--- src/rtl/button_event_decoder.sv ---
// Classifies debounced button gestures into single/double/long events.
// Optional event counter enabled by defining BUTTON_EVENT_COUNT_EN.
module button_event_decoder #(
  parameter int LONG_CYCLES = 1000,
  parameter int GAP_CYCLES  = 400,
  parameter int CNT_W       = 16
) (
  input  logic       clk,
  input  logic       rst_n,
  input  logic       btn,
  output logic       single_o,
  output logic       double_o,
  output logic       long_o,
  output logic       hold_o,
  output logic       busy_o,
  output logic [7:0] event_cnt_o
);

  typedef enum logic [2:0] {
    IDLE,
    PRESS1,
    LONG_HOLD,
    WAIT2,
    PRESS2
  } state_t;

  localparam logic [CNT_W-1:0] LONG_LAST = CNT_W'(LONG_CYCLES - 1);
  localparam logic [CNT_W-1:0] GAP_LAST  = CNT_W'(GAP_CYCLES - 1);

  state_t           state, state_d;
  logic [CNT_W-1:0] cnt, cnt_d;
  logic             btn_q;
  logic             rise, fall;
  logic             single_d, double_d, long_d;

  assign rise = btn & ~btn_q;
  assign fall = ~btn & btn_q;

  always_ff @(posedge clk) begin
    if (!rst_n) begin
      state    <= IDLE;
      cnt      <= '0;
      btn_q    <= 1'b0;
      single_o <= 1'b0;
      double_o <= 1'b0;
      long_o   <= 1'b0;
      hold_o   <= 1'b0;
      busy_o   <= 1'b0;
    end else begin
      state    <= state_d;
      cnt      <= cnt_d;
      btn_q    <= btn;
      single_o <= single_d;
      double_o <= double_d;
      long_o   <= long_d;
      hold_o   <= (state_d == LONG_HOLD);
      busy_o   <= (state_d != IDLE);
    end
  end

  // Fall beats the long timeout, rise beats the gap timeout.
  always_comb begin
    state_d = state;
    unique case (state)
      IDLE: begin
        if (rise) state_d = PRESS1;
      end
      PRESS1: begin
        if (fall) state_d = WAIT2;
        else if (cnt == LONG_LAST) state_d = LONG_HOLD;
      end
      LONG_HOLD: begin
        if (fall) state_d = IDLE;
      end
      WAIT2: begin
        if (rise) state_d = PRESS2;
        else if (cnt == GAP_LAST) state_d = IDLE;
      end
      PRESS2: begin
        if (fall) state_d = IDLE;
      end
      default: state_d = IDLE;
    endcase
  end

  // Counter restarts on every state entry; it only runs while timing.
  always_comb begin
    cnt_d    = cnt;
    single_d = 1'b0;
    double_d = 1'b0;
    long_d   = 1'b0;
    if (state_d != state) begin
      cnt_d = '0;
    end else if (state == PRESS1 || state == WAIT2) begin
      cnt_d = cnt + CNT_W'(1);
    end
    unique case (1'b1)
      (state == PRESS1): long_d = ~fall & (cnt == LONG_LAST);
      (state == WAIT2):  single_d = ~rise & (cnt == GAP_LAST);
      (state == PRESS2): double_d = fall;
      default: ;
    endcase
  end

`ifdef BUTTON_EVENT_COUNT_EN
  logic [7:0] ev_cnt;

  always_ff @(posedge clk) begin
    if (!rst_n) begin
      ev_cnt <= '0;
    end else if (single_o | double_o | long_o) begin
      ev_cnt <= ev_cnt + 8'd1;
    end
  end

  assign event_cnt_o = ev_cnt;
`else
  assign event_cnt_o = 8'd0;
`endif

endmodule

--- config.mk ---
export PLATFORM = asap7
export DESIGN_NAME = button_event_decoder
export DESIGN_NICKNAME = d
export VERILOG_FILES = /design/src/rtl/button_event_decoder.sv
export SDC_FILE = /design/constraint.sdc
export NUM_CORES = 1
export LEC_CHECK = 0
export BUFFER_PORTS_ARGS = -buffer_cell BUFx2_ASAP7_75t_R
export CORE_UTILIZATION = 63
export CORNER = BC
export CTS_BUF_LIST = BUFx4_ASAP7_75t_R
export DETAILED_ROUTE_END_ITERATION = 8
export PLACE_DENSITY_LB_ADDON = 0.1
export SKIP_CTS_REPAIR_TIMING = 1
export SLEW_MARGIN = 20
export SYNTH_ARGS = -nofsm -noshare
export SYNTH_HDL_FRONTEND = slang
export SYNTH_SLANG_ARGS = --single-unit
--- constraint.sdc ---
# times in ps, capacitances in fF
create_clock -name clk -period 440 [get_ports clk]
set_input_delay 66 -clock clk [delete_from_list [all_inputs] [get_ports clk]]
set_output_delay 66 -clock clk [all_outputs]
set_load 10 [all_outputs]
==> impl_metrics.json, run 1 <==
{
  "status": "finished, final reports clean",
  "critPathLaunchType": "flop",
  "p_int_uw": 115,
  "max_freq_mhz": 3880,
  "cts.sinks": 25,
  "worstMarginPinSlew_ps": 82.8,
  "hpwl_um": 236,
  "numPlacedInstances": 194,
  "port_buffers": 7,
  "routed_wl_um": 310,
  "clkSlewWorstSetupHoldPaths_ps": 19,
  "ys_seq_elements": 25,
  "max_stage_delay_ps": 66,
  "dpl_cell_area_um2": 21.2,
  "cts_root_buffer": "BUFx4",
  "area_delta_synth_final_pct": 3.71,
  "arrival_ps": 291,
  "clock_path_buffers": 2,
  "sw_frac_of_total": 0.264,
  "comb_power_share": 0.130,
  "setup-violations-final": 0,
  "grt_use_total": 0.0660,
  "dieArea_um2": 60.1,
  "clk_latency_ps": 40,
  "synthDistinctLibCells": 30,
  "power_switching_uw": 41.4,
  "die_h_um": 7.75,
  "die_x_um": 7.75,
  "synth.avg_cell_area_um2": 0.133,
  "core_area_um2": 32.5,
  "relSlewSlack": 0.741,
  "cpMaxStageDelayCell": "OR5x1",
  "rsz0062_at_grt": "false",
  "wl_per_cell_um": 1.57,
  "drtIter0Drc": 26,
  "drc": 0,
  "cts-htree-levels": 1,
  "grt_pass1_wl_um": 514,
  "grt_pass1_vias": 1179,
  "drtAntennaViolNets": 0,
  "viasPerCell": 6.69,
  "stdcell_count": 198,
  "critPathCaptureType": "flop",
  "required_ps": 473,
  "drive_gt1_frac": 0.295,
  "hold_ws_ps": 43.3,
  "fin_area_um2": 21.6,
  "slew_viol_final": 0,
  "syn_area_um2": 20.8,
  "io_pins": 16,
  "hold_viol_final": 0,
  "rows": 21,
  "initial_utilization": 0.642,
  "yosys_warnings": 1,
  "yosysSeqAreaShare": 0.350,
  "route.vias.total": 1325,
  "diodes": 0,
  "critical_path_class": "reg -> reg",
  "hp-class": "in -> reg",
  "fin_setup_tns_ps": 0,
  "layout_common_cells": "DFFHQNx1 (25), INVx1 (11), AND4x1 (11)",
  "crit_chain": "INVx1 -> OR5x1 -> OR3x1 -> XOR2x2 -> AND3x2",
  "pwr-share-clk": 0.297,
  "power.sequential.fraction": 0.572,
  "first_pass_iters": 2,
  "syn_inst": 157,
  "power.density_nw_per_um2": 7240,
  "grt_max_degree": 17,
  "setup_ws_ps": 182,
  "routabilityCongestion": 0.472,
  "min_period_over_period": 0.586,
  "place_ws_ps": 181,
  "ir_drop_v": 0.00360,
  "final_common_cell": "DFFHQNx1",
  "cts_buffers": 3,
  "total_power_uw": 157,
  "final_util": 0.666,
  "min_period_ps": 258,
  "leakage_nw": 12.2,
  "clock_skew_ps": 2.29,
  "cts_tree": "done",
  "grt-ovfl-total": 0,
  "final_nets": 160,
  "cap_violations": 0,
  "critPathMaxFanout": 12
}
cell type report:
| class | instances | area (um2) |
|---|---|---|
| clock buffers | 4 | 0.408 |
| fillers | 175 | 10.8 |
| inverters | 11 | 0.481 |
| multi-input cells | 101 | 11.4 |
| flip-flops and latches | 25 | 7.29 |
| well taps | 42 | 1.22 |
| tie cells | 8 | 0.350 |
| repair buffers | 7 | 0.510 |
metal layers:
metal  routed length, um  part of all wire  global-route usage  vias up
M6                     0                 0                   0        0
M3                   163              0.53               0.145       54
M5                    11             0.035              0.0203        0
M2                   116              0.37               0.136      713
M7                     0                 0                   0        -
M4                    19             0.061              0.0189       14
M1                     -                 -                   -      544
flip-flops by register name, indices dropped and copies added (netlist names):
signal	cells
state	3
hold_o	1
double_o	1
busy_o	1
long_o	1
cnt	16
single_o	1
btn_q	1
path summary, 6_finish.rpt:
| kind | from | end | slack (ps) | depth (start not counted) |
|---|---|---|---|---|
| max reg2reg | state[2] | cnt[12] | 182 | 5 |
| min reg2reg | cnt[14] | cnt[14] | 51 | 2 |
| min | rst_n | long_o | 43 | 2 |
| max | state[2] | cnt[12] | 182 | 5 |
Yosys cell counts:
cell | number | area, um2
NAND3x1 | 2 | 0.321
DFFHQNx1 | 25 | 7.29
AO21x1 | 1 | 0.0875
OR5x1 | 3 | 0.350
OA21x2 | 6 | 0.612
AO31x2 | 1 | 0.233
AOI21x1 | 1 | 0.117
INVx1 | 11 | 0.481
AND4x2 | 2 | 0.233
XOR2x2 | 6 | 0.962
BUFx6f | 4 | 0.583
AND4x1 | 11 | 1.12
OR4x1 | 4 | 0.408
AND5x2 | 1 | 0.292
TIELOx1 | 1 | 0.0437
AOI211x1 | 1 | 0.175
AND3x2 | 8 | 0.816
XNOR2x2 | 1 | 0.160
OR3x1 | 10 | 0.875
AND2x2 | 3 | 0.262
NOR2x1 | 9 | 0.787
OAI21x1 | 8 | 0.933
OA31x2 | 3 | 0.656
NAND2x1 | 7 | 0.612
OR2x2 | 3 | 0.262
AO32x1 | 1 | 0.117
OA211x2 | 1 | 0.117
AND5x1 | 5 | 0.583
BUFx2 | 15 | 1.09
AND3x1 | 3 | 0.262
power groups by stage:
stage	registers, mW	logic [mW]	clock network [mW]
floorplan	0.0913	0.0226	0
detailed placement	0.0930	0.0202	0
global placement	0.0929	0.0201	0
global route	0.0897	0.0210	0.0491
finish	0.0896	0.0204	0.0466
CTS	0.0897	0.0202	0.0475
logic make-up after synthesis:
family	after synthesis	share of synthesized area
DFF	25	0.350
AOI/OAI and AO/OA	23	0.146
xor gates and xnor gates	7	0.0538
and+or+nand+nor	71	0.345
buffers and inverters	30	0.103
other	1	0.00210
worst max-delay path: cells and delay by family, from the launching register on:
family / cells / cell delay, ps
xor+xnor: 1 / 27
simple gates: 3 / 123
flops: 1 / 65
buf+inv: 1 / 32
(Power assumes the default switching activity.)
==> run 2: changes to the inputs <==
--- a/config.mk
+++ b/config.mk
@@ -6,7 +6,7 @@
 export NUM_CORES = 1
 export LEC_CHECK = 0
 export BUFFER_PORTS_ARGS = -buffer_cell BUFx2_ASAP7_75t_R
-export CORE_UTILIZATION = 63
+export CORE_UTILIZATION = 60
 export CORNER = BC
 export CTS_BUF_LIST = BUFx4_ASAP7_75t_R
 export DETAILED_ROUTE_END_ITERATION = 8
==> constraint.sdc (replaced) <==
# times in ps, capacitances in fF
create_clock -name clk -period 240 [get_ports clk]
set_input_delay 36 -clock clk [delete_from_list [all_inputs] [get_ports clk]]
set_output_delay 36 -clock clk [all_outputs]
set_load 10 [all_outputs]
==> run 2 against run 1 <==
Compared with the run above: sequential cell count unchanged; sequential power up 83%; global-route usage is 0.37 points higher; clock power up 72%; fmax grew 17%; via count grew 0.68%; design area increased by 3.0%; combinational power up 91%.
==> impl_metrics.json, run 2 (same netlist as run 1, synthesis figures left out) <==
{
  "min_from": "rst_n",
  "crit_family": "simple AND/OR/NAND/NOR gates",
  "die_h_um": 7.89,
  "m2_length_um": 112,
  "status": "finished, final reports clean",
  "clkSlewWorstSetupHoldPaths_ps": 22,
  "cpMaxStageDelayCell": "OR5x1",
  "cts_buffers": 3,
  "crit_chain": "OR2x2 -> OR5x1 -> OR3x1 -> XOR2x2 -> AND3x2",
  "regMostFlops": "cnt",
  "reg_top3": "cnt x16, state x3",
  "max_stage_delay_ps": 54,
  "diodes": 0,
  "place_ws_ps": 18.8,
  "first_pass_iters": 2,
  "clock_path_buffers": 2,
  "regToRegSetupSlack_ps": 20,
  "hpwl_um": 256,
  "drive_gt1_frac": 0.329,
  "relSlewSlack": 0.744,
  "rr_worst_depth": 5,
  "layout_common_cells": "DFFHQNx1 (25), INVx1 (11), AND4x1 (11)",
  "critical_path_class": "reg -> reg",
  "fin_area_um2": 22.3,
  "stdcell_count": 206,
  "dieArea_um2": 62.3,
  "wl_per_cell_um": 1.59,
  "core_area_um2": 33.1,
  "grt_use_total": 0.0697,
  "r2r-start": "cnt[2]",
  "routabilityCongestion": 0.475,
  "io_pins": 16,
  "critPathLaunchType": "flop",
  "grt_pass1_wl_um": 547,
  "rsz0062_at_grt": "false",
  "hold_ws_ps": 11.2,
  "cap_violations": 0,
  "drtIter0Drc": 34,
  "critPathMaxFanout": 10,
  "grt_max_degree": 17,
  "top_layer_used": "M5",
  "routed_wl_um": 327,
  "required_ps": 274,
  "worstMarginPinSlew_ps": 81.9,
  "clock_skew_ps": 3.08,
  "numPlacedInstances": 202,
  "fin_setup_tns_ps": 0,
  "viasPerCell": 6.48,
  "min_period_ps": 220,
  "final_util": 0.674,
  "drtAntennaViolNets": 0,
  "holdPathEnd": "long_o",
  "crit_buf_inv": 0,
  "total_power_uw": 282,
  "final_nets": 168,
  "r2r_end": "cnt[12]",
  "cts_root_buffer": "BUFx4",
  "final.fill_count": 178,
  "clk_latency_ps": 41,
  "drc": 0,
  "slew_viol_final": 0,
  "die_x_um": 7.89,
  "min_period_over_period": 0.915,
  "hold_viol_final": 0,
  "leakage_nw": 13.3,
  "setup_ws_ps": 20.4,
  "max_freq_mhz": 4550,
  "grt-ovfl-total": 0,
  "grt_pass1_vias": 1263,
  "dr_wl_m3_um": 182,
  "wl_m4_um": 21,
  "area_delta_synth_final_pct": 6.86,
  "hp-class": "in -> reg",
  "cts.sinks": 25,
  "initial_utilization": 0.631,
  "arrival_ps": 253,
  "route.vias.total": 1334,
  "final_common_cell": "DFFHQNx1",
  "cts-htree-levels": 1,
  "ir_drop_v": 0.00651,
  "rows": 21,
  "cts_tree": "done",
  "port_buffers": 7,
  "critPathCaptureType": "flop",
  "setup-violations-final": 0,
  "dpl_cell_area_um2": 21.9,
  "power.density_nw_per_um2": 12700,
  "largest_reg_flops": 16,
  "hold_path_depth": 2
}
## run 2: layout make-up
type                    count  area, um2  area share
multi-input cells         101       11.4       0.510
clock buffers               3      0.306      0.0137
tie cells                   8      0.350      0.0157
well taps                  42       1.22      0.0550
inverters                  11      0.481      0.0216
flip-flops and latches     25       7.29       0.327
repair buffers             15       1.21      0.0543
clock inverters             1     0.0583     0.00262
## run 2: routing by layer
| layer | vias to the layer above | global-route usage |
|---|---|---|
| M1 | 560 | - |
| M6 | 0 | 0 |
| M4 | 14 | 0.0174 |
| M2 | 702 | 0.140 |
| M5 | 0 | 0.0231 |
| M3 | 58 | 0.157 |
| M7 | - | 0 |
## run 2: how the worst max path moves through the flow
stage            from       to  slack [ps]  cells past startpoint
2_1_floorplan  cnt[1]   cnt[8]          26                      6
3_3_place_gp   cnt[2]  cnt[12]          20                      5
3_5_place_dp   cnt[2]  cnt[12]          19                      5
4_1_cts        cnt[2]  cnt[12]          21                      5
5_1_grt        cnt[2]  cnt[12]          16                      5
6_report       cnt[2]  cnt[12]          20                      5
## run 2: power breakdown
| part | internal (mW) | total, mW | switching (mW) |
|---|---|---|---|
| clock network | 0.0317 | 0.0800 | 0.0484 |
| registers | 0.159 | 0.164 | 0.00421 |
| logic | 0.0126 | 0.0389 | 0.0263 |
